<file path="src/rtl/mem_access_unit_if.sv">
// Data-memory request/response bus between the MEM pipeline stage (master)
// and the data memory (slave).
interface mem_access_unit_if;
    logic        dmem_req;
    logic        dmem_we;
    logic [3:0]  dmem_be;
    logic [31:0] dmem_addr;
    logic [31:0] dmem_wdata;
    logic        dmem_ack;
    logic [31:0] dmem_rdata;

    modport master (
        output dmem_req, dmem_we, dmem_be, dmem_addr, dmem_wdata,
        input  dmem_ack, dmem_rdata
    );

    modport slave (
        input  dmem_req, dmem_we, dmem_be, dmem_addr, dmem_wdata,
        output dmem_ack, dmem_rdata
    );
endinterface

</file>
<file path="src/rtl/mem_access_unit.sv">
// MEM pipeline stage: issues one data-memory access per instruction, stalls
// upstream until the memory acknowledges, and produces the MEM/WB register.
module mem_access_unit (
    input  logic              clk,
    input  logic              rst,
    input  logic              in_valid,
    input  logic              in_mem_read,
    input  logic              in_mem_write,
    input  logic              in_reg_write,
    input  logic              in_wb_sel,
    input  logic [2:0]        in_funct3,
    input  logic [31:0]       in_pc,
    input  logic [32:0]       in_alu,
    input  logic [31:0]       in_dat2,
    input  logic [4:0]        in_rd,
    output logic              stall,
    mem_access_unit_if.master dmem,
    output logic              wb_valid,
    output logic              wb_reg_write,
    output logic              mem_exc,
    output logic [4:0]        wb_rd,
    output logic [31:0]       wb_data
);
    typedef enum logic {IDLE = 1'b0, BUSY = 1'b1} state_t;

    state_t      state, state_next;
    logic [31:0] addr;
    logic        unused_alu_msb;
    logic        is_mem, funct3_ok, misaligned, fault, accept;
    logic [3:0]  st_be;
    logic [31:0] st_wdata;
    logic [15:0] lane;
    logic [31:0] load_data;

    logic        req_q, we_q;
    logic [3:0]  be_q;
    logic [31:0] addr_q, wdata_q;
    logic [2:0]  funct3_q;
    logic [1:0]  off_q;
    logic [4:0]  rd_q;
    logic        reg_write_q;

    assign addr           = in_alu[31:0];
    assign unused_alu_msb = in_alu[32];

    // Unsigned load sizes are only legal for reads; read+write together is a fault.
    always_comb begin
        is_mem = in_mem_read | in_mem_write;
        case (in_funct3)
            3'b000, 3'b001, 3'b010: funct3_ok = 1'b1;
            3'b100, 3'b101:         funct3_ok = in_mem_read;
            default:                funct3_ok = 1'b0;
        endcase
        misaligned = ((in_funct3[1:0] == 2'b01) && addr[0]) ||
                     ((in_funct3[1:0] == 2'b10) && (addr[1:0] != 2'b00));
        fault  = (in_mem_read & in_mem_write) | ~funct3_ok | misaligned;
        accept = in_valid & is_mem & ~fault;
    end

    always_comb begin
        st_be    = 4'b1111;
        st_wdata = in_dat2;
        if (in_mem_write) begin
            case (in_funct3[1:0])
                2'b00: begin
                    st_be    = 4'b0001 << addr[1:0];
                    st_wdata = {4{in_dat2[7:0]}};
                end
                2'b01: begin
                    st_be    = 4'b0011 << addr[1:0];
                    st_wdata = {2{in_dat2[15:0]}};
                end
                default: ;
            endcase
        end
    end

    // Halfwords are aligned, so the same byte-offset shift selects either lane.
    always_comb begin
        lane = 16'(dmem.dmem_rdata >> {off_q, 3'b000});
        case (funct3_q)
            3'b000:  load_data = {{24{lane[7]}}, lane[7:0]};
            3'b001:  load_data = {{16{lane[15]}}, lane[15:0]};
            3'b100:  load_data = {24'h000000, lane[7:0]};
            3'b101:  load_data = {16'h0000, lane[15:0]};
            default: load_data = dmem.dmem_rdata;
        endcase
    end

    always_ff @(posedge clk or negedge rst) begin
        if (!rst) state <= IDLE;
        else      state <= state_next;
    end

    always_comb begin
        state_next = state;
        case (state)
            IDLE:    if (accept) state_next = BUSY;
            BUSY:    if (dmem.dmem_ack) state_next = IDLE;
            default: state_next = IDLE;
        endcase
    end

    always_comb begin
        stall = 1'b0;
        case (state)
            IDLE:    stall = accept;
            BUSY:    stall = ~dmem.dmem_ack;
            default: stall = 1'b0;
        endcase
    end

    always_ff @(posedge clk or negedge rst) begin
        if (!rst) begin
            req_q        <= 1'b0;
            we_q         <= 1'b0;
            be_q         <= 4'b0000;
            addr_q       <= 32'h0;
            wdata_q      <= 32'h0;
            funct3_q     <= 3'b000;
            off_q        <= 2'b00;
            rd_q         <= 5'd0;
            reg_write_q  <= 1'b0;
            wb_valid     <= 1'b0;
            wb_reg_write <= 1'b0;
            mem_exc      <= 1'b0;
            wb_rd        <= 5'd0;
            wb_data      <= 32'h0;
        end else if (state == IDLE) begin
            if (!in_valid) begin
                wb_valid     <= 1'b0;
                wb_reg_write <= 1'b0;
                mem_exc      <= 1'b0;
            end else if (!is_mem) begin
                wb_valid     <= 1'b1;
                wb_reg_write <= in_reg_write;
                mem_exc      <= 1'b0;
                wb_rd        <= in_rd;
                wb_data      <= in_wb_sel ? (in_pc + 32'd4) : addr;
            end else if (fault) begin
                wb_valid     <= 1'b1;
                wb_reg_write <= 1'b0;
                mem_exc      <= 1'b1;
                wb_rd        <= in_rd;
                wb_data      <= addr;
            end else begin
                req_q        <= 1'b1;
                we_q         <= in_mem_write;
                be_q         <= st_be;
                addr_q       <= {addr[31:2], 2'b00};
                wdata_q      <= st_wdata;
                funct3_q     <= in_funct3;
                off_q        <= addr[1:0];
                rd_q         <= in_rd;
                reg_write_q  <= in_reg_write;
                wb_valid     <= 1'b0;
                wb_reg_write <= 1'b0;
                mem_exc      <= 1'b0;
            end
        end else if (dmem.dmem_ack) begin
            req_q        <= 1'b0;
            wb_valid     <= 1'b1;
            mem_exc      <= 1'b0;
            wb_rd        <= rd_q;
            wb_reg_write <= we_q ? 1'b0 : reg_write_q;
            wb_data      <= we_q ? 32'h0 : load_data;
        end
    end

    assign dmem.dmem_req   = req_q;
    assign dmem.dmem_we    = we_q;
    assign dmem.dmem_be    = be_q;
    assign dmem.dmem_addr  = addr_q;
    assign dmem.dmem_wdata = wdata_q;
endmodule

</file>
<file path="src/flat_wrapper.sv">
// flat-port wrapper written by rule: the top's interface ports become plain ports
module mem_access_unit_flat 
  (clk, rst, in_valid, in_mem_read, in_mem_write, in_reg_write, in_wb_sel, in_funct3, in_pc, in_alu, in_dat2, in_rd, stall, wb_valid, wb_reg_write, mem_exc, wb_rd, wb_data, dmem_dmem_req, dmem_dmem_we, dmem_dmem_be, dmem_dmem_addr, dmem_dmem_wdata, dmem_dmem_ack, dmem_dmem_rdata);
  mem_access_unit_if dmem_i ();
  input  logic clk;
  input  logic rst;
  input  logic in_valid;
  input  logic in_mem_read;
  input  logic in_mem_write;
  input  logic in_reg_write;
  input  logic in_wb_sel;
  input  logic [2:0] in_funct3;
  input  logic [31:0] in_pc;
  input  logic [32:0] in_alu;
  input  logic [31:0] in_dat2;
  input  logic [4:0] in_rd;
  output logic stall;
  output logic wb_valid;
  output logic wb_reg_write;
  output logic mem_exc;
  output logic [4:0] wb_rd;
  output logic [31:0] wb_data;
  output wire logic [$bits(dmem_i.dmem_req)-1:0] dmem_dmem_req;
  output wire logic [$bits(dmem_i.dmem_we)-1:0] dmem_dmem_we;
  output wire logic [$bits(dmem_i.dmem_be)-1:0] dmem_dmem_be;
  output wire logic [$bits(dmem_i.dmem_addr)-1:0] dmem_dmem_addr;
  output wire logic [$bits(dmem_i.dmem_wdata)-1:0] dmem_dmem_wdata;
  input wire logic [$bits(dmem_i.dmem_ack)-1:0] dmem_dmem_ack;
  input wire logic [$bits(dmem_i.dmem_rdata)-1:0] dmem_dmem_rdata;
  assign dmem_dmem_req = dmem_i.dmem_req;
  assign dmem_dmem_we = dmem_i.dmem_we;
  assign dmem_dmem_be = dmem_i.dmem_be;
  assign dmem_dmem_addr = dmem_i.dmem_addr;
  assign dmem_dmem_wdata = dmem_i.dmem_wdata;
  assign dmem_i.dmem_ack = dmem_dmem_ack;
  assign dmem_i.dmem_rdata = dmem_dmem_rdata;
  mem_access_unit u_core (.clk(clk), .rst(rst), .in_valid(in_valid), .in_mem_read(in_mem_read), .in_mem_write(in_mem_write), .in_reg_write(in_reg_write), .in_wb_sel(in_wb_sel), .in_funct3(in_funct3), .in_pc(in_pc), .in_alu(in_alu), .in_dat2(in_dat2), .in_rd(in_rd), .stall(stall), .dmem(dmem_i), .wb_valid(wb_valid), .wb_reg_write(wb_reg_write), .mem_exc(mem_exc), .wb_rd(wb_rd), .wb_data(wb_data));
endmodule
</file>
<file path="config.mk">
export PLATFORM = ihp-sg13g2
export DESIGN_NAME = mem_access_unit_flat
export DESIGN_NICKNAME = d
export VERILOG_FILES = /design/src/rtl/mem_access_unit_if.sv /design/src/rtl/mem_access_unit.sv /design/src/flat_wrapper.sv
export SDC_FILE = /design/constraint.sdc
export NUM_CORES = 1
export LEC_CHECK = 0
export BUFFER_PORTS_ARGS = -buffer_cell sg13g2_buf_2
export CAP_MARGIN = 20
export CORE_AREA = 30 30 183 186
export DETAILED_ROUTE_END_ITERATION = 12
export DIE_AREA = 0 0 213 216
export GPL_ROUTABILITY_DRIVEN = 0
export PLACE_DENSITY = 0.86
export SYNTH_ARGS = -nofsm -noshare
export SYNTH_HDL_FRONTEND = slang
export SYNTH_SLANG_ARGS = --single-unit
</file>
<file path="constraint.sdc">
create_clock -name clk -period 2 [get_ports clk]
set_input_delay 0.3 -clock clk [delete_from_list [all_inputs] [get_ports clk]]
set_output_delay 0.3 -clock clk [all_outputs]
set_load 0.02 [all_outputs]
</file>
# [After elaboration in Yosys (flattened, before gate mapping)]
# Index checks and enable logic that the tools add are counted.
[op_classes] n_mux=40 n_addsub=1 bitwise_logic=10 shift=3 reduce_logical=14 n_eq_ne=12
[op_table] cell="32-bit 2-to-1 mux" count=8
[op_table] cell="32-bit one-hot mux with 4 select lines" count=1
[op_table] cell="32-bit one-hot mux with 2 select lines" count=1
[op_table] cell="32-bit by 3-bit adder with 32-bit output (second input constant)" count=1
[op_table] cell="32-bit by 5-bit right shift with 16-bit output" count=1
[op_table] cell="5-bit 2-to-1 mux" count=5
[op_table] cell="1-bit 2-to-1 mux" count=20
[op_table] cell="3-bit equality test (second input constant)" count=4
[op_table] cell="4-bit one-hot mux with 2 select lines" count=1
[op_table] cell="4-bit AND reduction" count=2
[op_table] cell="3-bit by 1-bit equality test with 1-bit output (second input constant)" count=2
[op_table] cell="3-bit logical NOT" count=2
[op_table] cell="1-bit one-hot mux with 2 select lines" count=3
[op_table] cell="2-bit nonzero test" count=3
[op_table] cell="4-bit 2-to-1 mux" count=1
[op_table] cell="1-bit inverter" count=4
[op_table] cell="1-bit by 2-bit left shift with 4-bit output (first input constant)" count=1
[op_table] cell="2-bit by 2-bit left shift with 4-bit output (first input constant)" count=1
[op_table] cell="1-bit AND" count=3
[op_table] cell="3-bit by 2-bit equality test with 1-bit output (second input constant)" count=1
[op_table] cell="3-bit by 2-bit inequality test with 1-bit output (second input constant)" count=1
[op_table] cell="1-bit bitwise OR" count=3
[op_table] cell="3-bit AND reduction" count=1
[op_table] cell="3-bit OR reduction" count=1
[op_table] cell="other kinds (8)" count=9
[totals] output_inout_bits=111 elab_cells=95 register_bits=120

# [Logic depth before layout (Yosys ltp)]
# Gate-level depths: netlist of the first run.
[depth] depth_word=10 depth_mapped=10

# [Least setup slack after synthesis of the first run]
# No wires, ideal clock.
[synth_path] path_kind="input to output" start="input port in_funct3[1]" end="output port stall" stages=9 required_time_ns=1.700 setup_slack_ns=0.434 arrival_ns=1.266 cell_sequence="buf_4 > nand2b_1 > a221oi_1 > nand3_1 > or2_1 > buf_8 > buf_16 > buf_8 > nand2_1"
[synth_via] elab_chain_len=9
[synth_lines] element="start, declared" line="flat_wrapper.sv:12" text="input logic [2:0] in_funct3;"
[synth_lines] element="3-bit by 1-bit equality test with 1-bit output (tied with other cells)" line="mem_access_unit.sv:49" text="case (in_funct3)"
[synth_lines] element="3-bit OR reduction or 2-bit OR reduction (tied branches)" line="mem_access_unit.sv:49"
[synth_lines] element="1-bit one-hot mux with 2 select lines" line="mem_access_unit.sv:49"
[synth_lines] element="1-bit inverter" line="mem_access_unit.sv:56" text="fault = (in_mem_read & in_mem_write) | ~funct3_ok | misaligned;"
[synth_lines] element="1-bit bitwise OR" line="mem_access_unit.sv:56"
[synth_lines] element="1-bit bitwise OR (*)" line="mem_access_unit.sv:56"
[synth_lines] element="1-bit inverter (no line) (*)"
[synth_lines] element="1-bit AND (*)" line="mem_access_unit.sv:57" text="accept = in_valid & is_mem & ~fault;"
[synth_lines] element="1-bit one-hot mux with 2 select lines (*)" line="mem_access_unit.sv:106" text="case (state)"
[synth_lines] element="end, declared" line="flat_wrapper.sv:17" text="output logic stall;"
# Mark *: on every way between the ends. The rest lies on a longest branch, timed or not.

# [Worst setup path in the final report of the first run]
[layout_path] start="input port in_funct3[0]" end="output port stall"
# Same word-level chain as after synthesis.

==> flow_summary.toml, run 1 <==
[status]
status = "finished, violations left"
violations = "fanout limit"

[cts]
cts_buffer_depth = 3
cts_root_buf = "buf_8"
insertion_delay_ns = 0.37
path_clk_slew_ns = 0.02
cts_buffers = 49
postCtsSetupRepairBufs = 0
numClockSinks = 120
ctsResizeCount = 0
htree_levels = 5
cts_tree = "done"
cts_hold_buffers = 0

[global_route]
track_usage_pct = 10.20
grt.overflow.total = 0
antenna_found_initial = 0
grt_pass1_vias = 6939
grt_first_pass_wirelength_microns = 52290
grt_start_max_net_pins = 17

[critical_path]
worstRegToRegCells = 7
r2r_end = "u_core.wb_data[8]"
crit_path_top_delay_cell = "or2_1"
rrSetupSlack_ns = 0.51
critPathArrivalTime_ns = 1.37
crit_path_start_kind = "primary input"
worstPathMaxFanout = 8
r2r-start = "u_core.off_q[0]"
cp-startpoint = "in_funct3[0]"
worstSetupPathType = "in2out"
crit_chain = "buf_2 > nor2b_1 > a221oi_1 > nand3_1 > or2_1 > nand2_1 > buf_2"
worstPathRequired_ns = 1.70
end_kind = "output pin"
cp_slowest_stage_delay_ns = 0.25
path_common_cell = "buf_2"
endpoint = "stall"

[routing]
ant_nets = 0
drt-initial-drc-count = 523
vias = 7035
wl_metal4_microns = 1355
drt-total-wl_microns = 36490
viasPerCell = 6.248
drt-metal2-wl_microns = 18320
first_pass_iters = 5
wl_per_cell_microns = 32.40
drc_errors = 0
metal3WireLength_microns = 16810

[pwr]
comb_power_share_pct = 20.5
switchingPower_mw = 2.312
p_seq_share_pct = 44.4
swShare_pct = 24.37
pwr-share-clk_pct = 35.0
p_total_mw = 9.487
p_per_area_mw_per_mm2 = 574.6
leakage_nw = 589.2
ir_worst_vdd_mv = 12.25
power.internal_mw = 7.175

[cells_and_area]
nFillCells = 1062
insertedDiodeCount = 0
final_cell_mix = "buf_2 (263), dfrbpq_1 (120), o21ai_1 (108)"
layout_commonest_cell = "buf_2"
layout.nets = 1265
areaGrowthSynthToFinish_pct = 30.56
drive_above_1_share_pct = 28.15
post-route-util_pct = 69.80

[timing]
period_needed_ns = 1.669
worst_slew_pin_slew_ns = 0.3744
finalCritPeriodShare_pct = 83.44
setup-tns-final_ns = 0
finalSetupViolations = 0
rsz0062_at_grt = "no"
slew_headroom_pct = 85.07
drv_fanout = 1
hold_viol = 0
fin_skew_ns = 0.005922
clock.fmax_mhz = 599.3
drv_slew = 0

[synthesis]
synthCells = 782
synth_seq_cells = 120
ys_seq_area_share_pct = 46.49
yosys.area.top_type = "dfrbpq_1"
syn_area_sq_mm = 0.01265
synth_area_leaders = "dfrbpq_1 (46%), mux2_1 (8.6%), o21ai_1 (7.7%)"
ys_warn_count = 1
synth.top_cell.area_share_pct = 46.49
avgSynthCellArea_sq_um = 16.17
ys_types = 33

[floorplanning]
die_area_sq_mm = 0.04601
die_height_microns = 216
start_util_pct = 53.46
taps = 0
die_x_microns = 213
core_sq_mm = 0.02366
rows = 41
num_io_pins = 256

[worst_hold_path]
holdCritPathClass = "in2reg"
hold_depth = 2

[place]
io_buffers = 252
hpwl_microns = 30410

[flow_run]
drv_cap = 0
==> synth_stat cells, drive strengths merged <==
cell      n
dfrbpq  120
xnor2     9
tielo     1
nor3     10
nand3    21
and2     14
mux2     60
or4       2
a21o     15
a22oi    29
nand2    94
o21ai   108
a221oi    5
buf      64
mux4      1
nor2b    27
xor2     16
nand3b    2
nand2b   21
nand4     5
a21oi    78
nor2     33
and4      2
or3       3
inv      27
or2       5
nor4     10
==> cells by family (layout without fill, tap and decap cells) <==
family | after synthesis | after routing | synth area share (%)
buf+inv | 91 | 434 | 7.074
mux | 61 | 61 | 8.910
other cells | 1 | 2 | 0.05739
flops | 120 | 120 | 46.49
xor+xnor | 25 | 25 | 2.870
compound gates | 235 | 235 | 17.91
simple gates | 249 | 249 | 16.69
==> state kept, by name, summed over array words and instances, names as in the netlist <==
register and cells:
u_core.state 1, u_core.rd_q 5, u_core.funct3_q 3, u_core.dmem.dmem_wdata 32
u_core.dmem.dmem_we 1, u_core.off_q 2, u_core.wb_valid 1, u_core.mem_exc 1
u_core.wb_rd 5, u_core.reg_write_q 1, u_core.dmem.dmem_req 1, u_core.wb_data 32
u_core.dmem.dmem_be 4, u_core.dmem.dmem_addr 30, u_core.wb_reg_write 1
==> power groups by stage <==
stage / sequential, mW / clock (mW) / combinational (mW)
after floorplan: 4.48 / 0 / 0.803
after global placement: 4.21 / 0 / 1.91
after detailed placement: 4.23 / 0 / 1.94
after CTS: 4.22 / 3.34 / 1.95
after global routing: 4.26 / 3.47 / 2.10
final: 4.21 / 3.32 / 1.95
==> cell type report <==
| type | count | area, sq um | area share (%) |
|---|---|---|---|
| multi-input combinational | 570 | 5866 | 35.53 |
| timing repair buffer | 350 | 3057 | 18.52 |
| tie | 2 | 14.52 | 0.08791 |
| clock inverter | 8 | 43.55 | 0.2637 |
| inverter | 27 | 147.0 | 0.8901 |
| clock buffer | 49 | 1504 | 9.110 |
| sequential | 120 | 5879 | 35.60 |
==> routing by layer <==
| metal | vias up | share of wire, % | global-route usage (%) |
|---|---|---|---|
| Metal5 | - | 0 | 0 |
| Metal4 | 0 | 3.7 | 0.09313 |
| Metal3 | 238 | 46 | 16.53 |
| Metal2 | 3296 | 50 | 24.99 |
| Metal1 | 3501 | - | - |
==> critical path, delay by kind of cell <==
kind | cells | cell delay [ns]
compound gates | 1 | 0.22
buf+inv | 2 | 0.24
simple gates | 4 | 0.60
==> worst min path at each step <==
| stage | from | to | slack, ns |
|---|---|---|---|
| CTS | in_alu[12] | u_core.dmem.dmem_addr[12] | 0.11 |
| global route | in_alu[5] | u_core.dmem.dmem_addr[5] | 0.10 |
| detailed placement | u_core.wb_data[9] | u_core.wb_data[9] | 0.27 |
| floorplan | u_core.rd_q[0] | u_core.rd_q[0] | 0.30 |
| global placement | u_core.wb_rd[2] | u_core.wb_rd[2] | 0.27 |
| finish | in_alu[5] | u_core.dmem.dmem_addr[5] | 0.13 |
==> through the flow <==
step / hold slack (ns) / cell area, sq um / setup WS, ns / cells
6_report: 0.1343 / 16510 / 0.3312 / 1126
5_1_grt: 0.1001 / 16510 / 0.2017 / 1126
4_1_cts: 0.1071 / 16510 / 0.3415 / 1126
3_5_place_dp: 0.2748 / 14960 / 0.2476 / 1069
3_3_place_gp: 0.2710 / 14960 / 0.2823 / 1069
2_1_floorplan: 0.2979 / 12650 / 0.4341 / 783
Power figures use the tool's default switching activity.
==> run 2, diff against run 1 <==
--- a/config.mk
+++ b/config.mk
@@ -7,11 +7,11 @@
 export LEC_CHECK = 0
 export BUFFER_PORTS_ARGS = -buffer_cell sg13g2_buf_2
 export CAP_MARGIN = 20
-export CORE_AREA = 30 30 183 186
+export CORE_AREA = 30 30 196 199
 export DETAILED_ROUTE_END_ITERATION = 12
-export DIE_AREA = 0 0 213 216
+export DIE_AREA = 0 0 226 229
 export GPL_ROUTABILITY_DRIVEN = 0
-export PLACE_DENSITY = 0.86
+export PLACE_DENSITY = 0.78
 export SYNTH_ARGS = -nofsm -noshare
 export SYNTH_HDL_FRONTEND = slang
 export SYNTH_SLANG_ARGS = --single-unit
==> constraint.sdc (replaced) <==
create_clock -name clk -period 1.42 [get_ports clk]
set_input_delay 0.213 -clock clk [delete_from_list [all_inputs] [get_ports clk]]
set_output_delay 0.213 -clock clk [all_outputs]
set_load 0.02 [all_outputs]
==> flow_summary.toml, run 2 (synthesis results as in run 1) <==
[status]
status = "finished, violations left"
violations = "fanout limit"

[cells_and_area]
drive_above_1_share_pct = 29.04
areaGrowthSynthToFinish_pct = 34.76
final_cell_mix = "buf_2 (268), dfrbpq_1 (119), o21ai_1 (108), buf_1 (108), nand2_1 (92)"
nFillCells = 1433
layout.nets = 1310
final_cells = 1171
insertedDiodeCount = 0
finalInstanceArea_sq_mm = 0.01704
layout_commonest_cell = "buf_2"

[place]
place_area_sq_mm = 0.01540
hpwl_microns = 31690
dp.cells = 1109
io_buffers = 252

[pwr]
power.internal_mw = 10.17
leakage_nw = 789.3
comb_power_share_pct = 21.1
swShare_pct = 24.41
p_per_area_mw_per_mm2 = 789.9
p_seq_share_pct = 44.1
pwr-share-clk_pct = 34.7
ir_worst_vdd_mv = 11.78
switchingPower_mw = 3.287

[cts]
numClockSinks = 120
cts_root_buf = "buf_8"
cts_buffer_depth = 3
path_clk_slew_ns = 0.02
cts_tree = "done"
cts_buffers = 49
htree_levels = 5
insertion_delay_ns = 0.37

[timing]
drv_fanout = 1
drv_slew = 0
setup-tns-final_ns = 0
fin_hold_ws_ns = 0.04359
rsz0062_at_grt = "no"
finalSetupViolations = 0
period_needed_ns = 1.346
worst_slew_pin_slew_ns = 0.3656
fin_skew_ns = 0.01435
slew_headroom_pct = 85.42
finalCritPeriodShare_pct = 94.77
clock.fmax_mhz = 743.1
hold_viol = 0

[critical_path]
r2r-start = "u_core.off_q[1]"
crit_path_start_kind = "flip-flop"
cp_top_family = "compound AO/OA/AOI/OAI gates"
critPathArrivalTime_ns = 1.59
cp-startpoint = "u_core.off_q[1]"
crit_chain = "buf_1 > buf_1 > nand2b_1 > nand3_1 > o21ai_1 > a21oi_1 > a21oi_1 > a21oi_1"
worstPathRequired_ns = 1.66
worstPathMaxFanout = 8
end_kind = "flip-flop"
worstSetupPathType = "reg2reg"
path_common_cell = "a21oi_1"
cp_slowest_stage_delay_ns = 0.23
critical_path_buf_inv_count = 2
crit_path_top_delay_cell = "dfrbpq_1"

[routing]
first_pass_iters = 5
wl_per_cell_microns = 32.37
drt-initial-drc-count = 435
drc_errors = 0
ant_nets = 0
vias = 7138
viasPerCell = 6.096
drt-total-wl_microns = 37910

[global_route]
antenna_found_initial = 0
grt_first_pass_wirelength_microns = 53100
grt.overflow.total = 0
track_usage_pct = 9.422
grt_pass1_vias = 7009
grt_start_max_net_pins = 17

[worst_hold_path]
min_from = "in_alu[4]"
holdCritPathClass = "in2reg"

[floorplanning]
die_area_sq_mm = 0.05175
die_x_microns = 226
die_height_microns = 229
core_sq_mm = 0.02754
rows = 44
num_io_pins = 256
taps = 0
start_util_pct = 45.92

[flow_run]
drv_cap = 0
-- run 2: cell count changes in the layout (fill, tap and decap cells not counted) --
cell	change
dlygate4sd3_1	+2
nand2_2	+1
buf_1	+24
buf_8	+7
nand2b_1	-1
or2_1	-1
dfrbpq_2	+1
or2_2	+1
buf_4	+7
nand2b_2	+1
dfrbpq_1	-1
buf_2	+5
nand2_1	-1
-- run 2: repair_timing --
item | 4_1_cts | 5_1_grt
endpoints found under the hold margin | 0 | 2
setup buffers | 0 | 3
setup endpoints to repair | 1 | 1
pin swaps | 0 | 1
gates resized for setup | 3 | 4
hold buffers | 0 | 2
-- run 2: metal layers --
metal | vias to the layer above | wire length [microns] | GRT usage [%] | part of all wire (%)
Metal4 | 0 | 1757 | 0.1884 | 4.6
Metal1 | 3594 | - | - | -
Metal2 | 3265 | 18630 | 22.76 | 49
Metal5 | - | 0 | 0 | 0
Metal3 | 279 | 17520 | 15.56 | 46
-- run 2: power groups by stage --
stage                     registers (mW)  logic, mW  clock network [mW]
after floorplan                     6.31       1.13                   0
after global placement              5.93       2.78                   0
after detailed placement            5.96       2.83                   0
after CTS                           5.95       2.84                4.71
after global routing                6.01       3.08                4.89
final                               5.94       2.84                4.68
-- run 2: worst reg2reg max path: stages, from the launching register on --
cell,delay (ns)
dfrbpq_1,0.23
buf_1,0.20
buf_1,0.19
nand2b_1,0.10
nand3_1,0.09
o21ai_1,0.10
a21oi_1,0.14
a21oi_1,0.10
a21oi_1,0.08
-- run 2: final cells by class --
class	instances	area (sq um)	share of cell area, %
Clock buffer	49	1504	8.826
Clock inverter	8	43.55	0.2555
Inverter	27	147.0	0.8623
Multi-Input combinational cell	570	5877	34.48
Sequential cell	120	5880	34.50
Tie cell	2	14.52	0.08517
Timing Repair Buffer	395	3576	20.98
-- run 2: stage by stage --
step	setup slack, ns	power, mW	utilization [%]
after floorplan	0.02812	7.439	-
after global placement	-0.1105	8.715	55.93
after detailed placement	-0.1053	8.786	55.93
after CTS	0.01695	13.49	61.59
after global routing	0.0006778	13.98	61.88
final	0.07432	13.46	61.88
-- run 2: worst paths after layout --
| path | end | slack (ns) | depth (start not counted) |
|---|---|---|---|
| max in group asynchronous | u_core.dmem.dmem_addr[6] | 0.85 | 3 |
| worst min register to register | u_core.dmem.dmem_wdata[15] | 0.28 | 2 |
| worst max register to register | u_core.wb_data[5] | 0.07 | 8 |
| worst min-delay path | u_core.dmem.dmem_addr[4] | 0.04 | 2 |
| min in group asynchronous | u_core.dmem.dmem_wdata[2] | 0.10 | 1 |
| worst max-delay path | u_core.wb_data[5] | 0.07 | 8 |
==> run 3, diff against run 2 <==
--- a/config.mk
+++ b/config.mk
@@ -12,6 +12,7 @@
 export DIE_AREA = 0 0 226 229
 export GPL_ROUTABILITY_DRIVEN = 0
 export PLACE_DENSITY = 0.78
+export SETUP_SLACK_MARGIN = 0.2
 export SYNTH_ARGS = -nofsm -noshare
 export SYNTH_HDL_FRONTEND = slang
 export SYNTH_SLANG_ARGS = --single-unit
==> constraint.sdc (replaced) <==
create_clock -name clk -period 1.42 [get_ports clk]
set_input_delay 0.213 -clock clk [delete_from_list [all_inputs] [get_ports clk]]
set_output_delay 0.213 -clock clk [all_outputs]
set_load 0.01 [all_outputs]
==> flow_summary.toml, run 3 (synthesis results as in run 1) <==
[status]
violations = "fanout limit"
status = "finished, violations left"

[cells_and_area]
final_cell_mix = "buf_2 (278), dfrbpq_1 (117), o21ai_1 (108)"
final_cells = 1192
drive_above_1_share_pct = 33.39
insertedDiodeCount = 0
layout_commonest_cell = "buf_2"
post-route-util_pct = 64.18
layout.nets = 1331
areaGrowthSynthToFinish_pct = 39.78
finalInstanceArea_sq_mm = 0.01768
nFillCells = 1387

[global_route]
grt_use_metal4_pct = 0.08565
grt_start_max_net_pins = 17
grt_use_metal2_pct = 23.61
grt_first_pass_wirelength_microns = 54070
grt_pass1_vias = 7110
busiest_layer = "Metal2"
grtUsagemetal3_pct = 15.58
grt.overflow.total = 0
antenna_found_initial = 0
track_usage_pct = 9.590

[critical_path]
crit_path_start_kind = "primary input"
worstRegToRegCells = 7
path_common_cell = "buf_8"
cp_top_family = "simple AND/OR/NAND/NOR gates"
rrSetupSlack_ns = 0.19
crit_chain = "buf_16 > nand2b_1 > a221oi_1 > nand3_1 > or2_2 > buf_8 > nand2_2 > buf_8"
critical_path_buf_inv_count = 3
crit_cells = 8
end_kind = "output pin"
r2r_end = "u_core.wb_data[18]"
cp_slowest_stage_delay_ns = 0.19
critPathArrivalTime_ns = 1.03
cp-startpoint = "in_funct3[1]"
worstPathRequired_ns = 1.21
worstSetupPathType = "in2out"
r2r-start = "u_core.off_q[1]"
endpoint = "stall"
worstPathMaxFanout = 4
crit_path_top_delay_cell = "a221oi_1"

[timing]
fin_skew_ns = 0.005122
finalWorstSetupSlack_ns = 0.1794
drv_fanout = 1
clock.fmax_mhz = 806.0
drv_slew = 0
setup-tns-final_ns = 0
rsz0062_at_grt = "yes"
hold_viol = 0
finalSetupViolations = 0
period_needed_ns = 1.241
worst_slew_pin_slew_ns = 0.2459
slew_headroom_pct = 90.19
finalCritPeriodShare_pct = 87.37

[flow_run]
drv_cap = 0

[worst_hold_path]
holdCritPathClass = "in2reg"
hold_depth = 2

[routing]
drt-initial-drc-count = 551
first_pass_iters = 5
viasPerCell = 6.111
drt-total-wl_microns = 38900
drc_errors = 0
wl_per_cell_microns = 32.63
vias = 7284
ant_nets = 0

[floorplanning]
num_io_pins = 256
die_area_sq_mm = 0.05175
taps = 0
core_sq_mm = 0.02754
die_height_microns = 229
rows = 44
die_x_microns = 226
start_util_pct = 45.92

[place]
io_buffers = 252
pre_cts_ws_ns = -0.1640
place_area_sq_mm = 0.01559
dp.cells = 1114
hpwl_microns = 32030

[cts]
cts_root_buf = "buf_8"
htree_levels = 5
cts_buffer_depth = 3
insertion_delay_ns = 0.37
path_clk_slew_ns = 0.03
numClockSinks = 120
cts_tree = "done"
cts_buffers = 49

[pwr]
comb_power_share_pct = 20.8
pwr-share-clk_pct = 35.0
p_seq_share_pct = 44.2
power.internal_mw = 10.33
p_per_area_mw_per_mm2 = 760.5
ir_worst_vdd_mv = 15.95
leakage_nw = 765.5
swShare_pct = 23.16
switchingPower_mw = 3.113
-- run 3: cell count changes in the layout (fill, tap and decap cells not counted), sizes merged --
cell | previous run | this run
buf | 442 | 464
dlygate4sd3 | 2 | 1
-- run 3: cell type report --
class	count	area, sq um	area share, %
Multi-Input combinational cell	570	6018	34.04
Inverter	27	148.8	0.8416
Clock inverter	8	43.55	0.2463
Tie cell	2	14.52	0.08211
Timing Repair Buffer	416	4064	22.99
Clock buffer	49	1504	8.509
Sequential cell	120	5884	33.29
-- run 3: how the worst min path moves through the flow --
stage                                 endpoint                  startpoint  slack [ns]
floorplan           u_core.dmem.dmem_wdata[11]  u_core.dmem.dmem_wdata[11]        0.29
global placement    u_core.dmem.dmem_wdata[26]  u_core.dmem.dmem_wdata[26]        0.27
detailed placement             u_core.wb_rd[1]             u_core.wb_rd[1]        0.28
CTS                             u_core.rd_q[2]                    in_rd[2]       0.001
global route                    u_core.rd_q[2]                    in_rd[2]        0.01
finish               u_core.dmem.dmem_addr[13]                  in_alu[13]        0.05
-- run 3: per-stage QoR --
stage / hold WS [ns] / total power [mW]
2_1_floorplan: 0.2866 / 7.183
3_3_place_gp: 0.2718 / 8.452
3_5_place_dp: 0.2774 / 8.533
4_1_cts: 0.001165 / 13.27
5_1_grt: 0.01095 / 13.96
6_report: 0.04507 / 13.44
-- run 3: what timing repair did --
action                                 CTS  global route
gates resized for setup                 14            51
endpoints found under the hold margin    1             0
setup endpoints to repair               33            36
setup buffers                            7            13
hold buffers                             1             0
pin swaps                                3            23
-- run 3: power by group through the flow --
stage	clock network, mW	registers [mW]	logic (mW)
after CTS	4.73	5.94	2.60
after floorplan	0	6.04	1.15
after global placement	0	5.94	2.51
final	4.70	5.94	2.79
after global routing	4.92	6.02	3.02
after detailed placement	0	5.96	2.57
-- run 3: routing by layer --
| layer | vias to the layer above | wire length (microns) |
|---|---|---|
| Metal1 | 3635 | - |
| Metal2 | 3338 | 19220 |
| Metal3 | 309 | 17780 |
| Metal4 | 2 | 1893 |
| Metal5 | - | 3 |
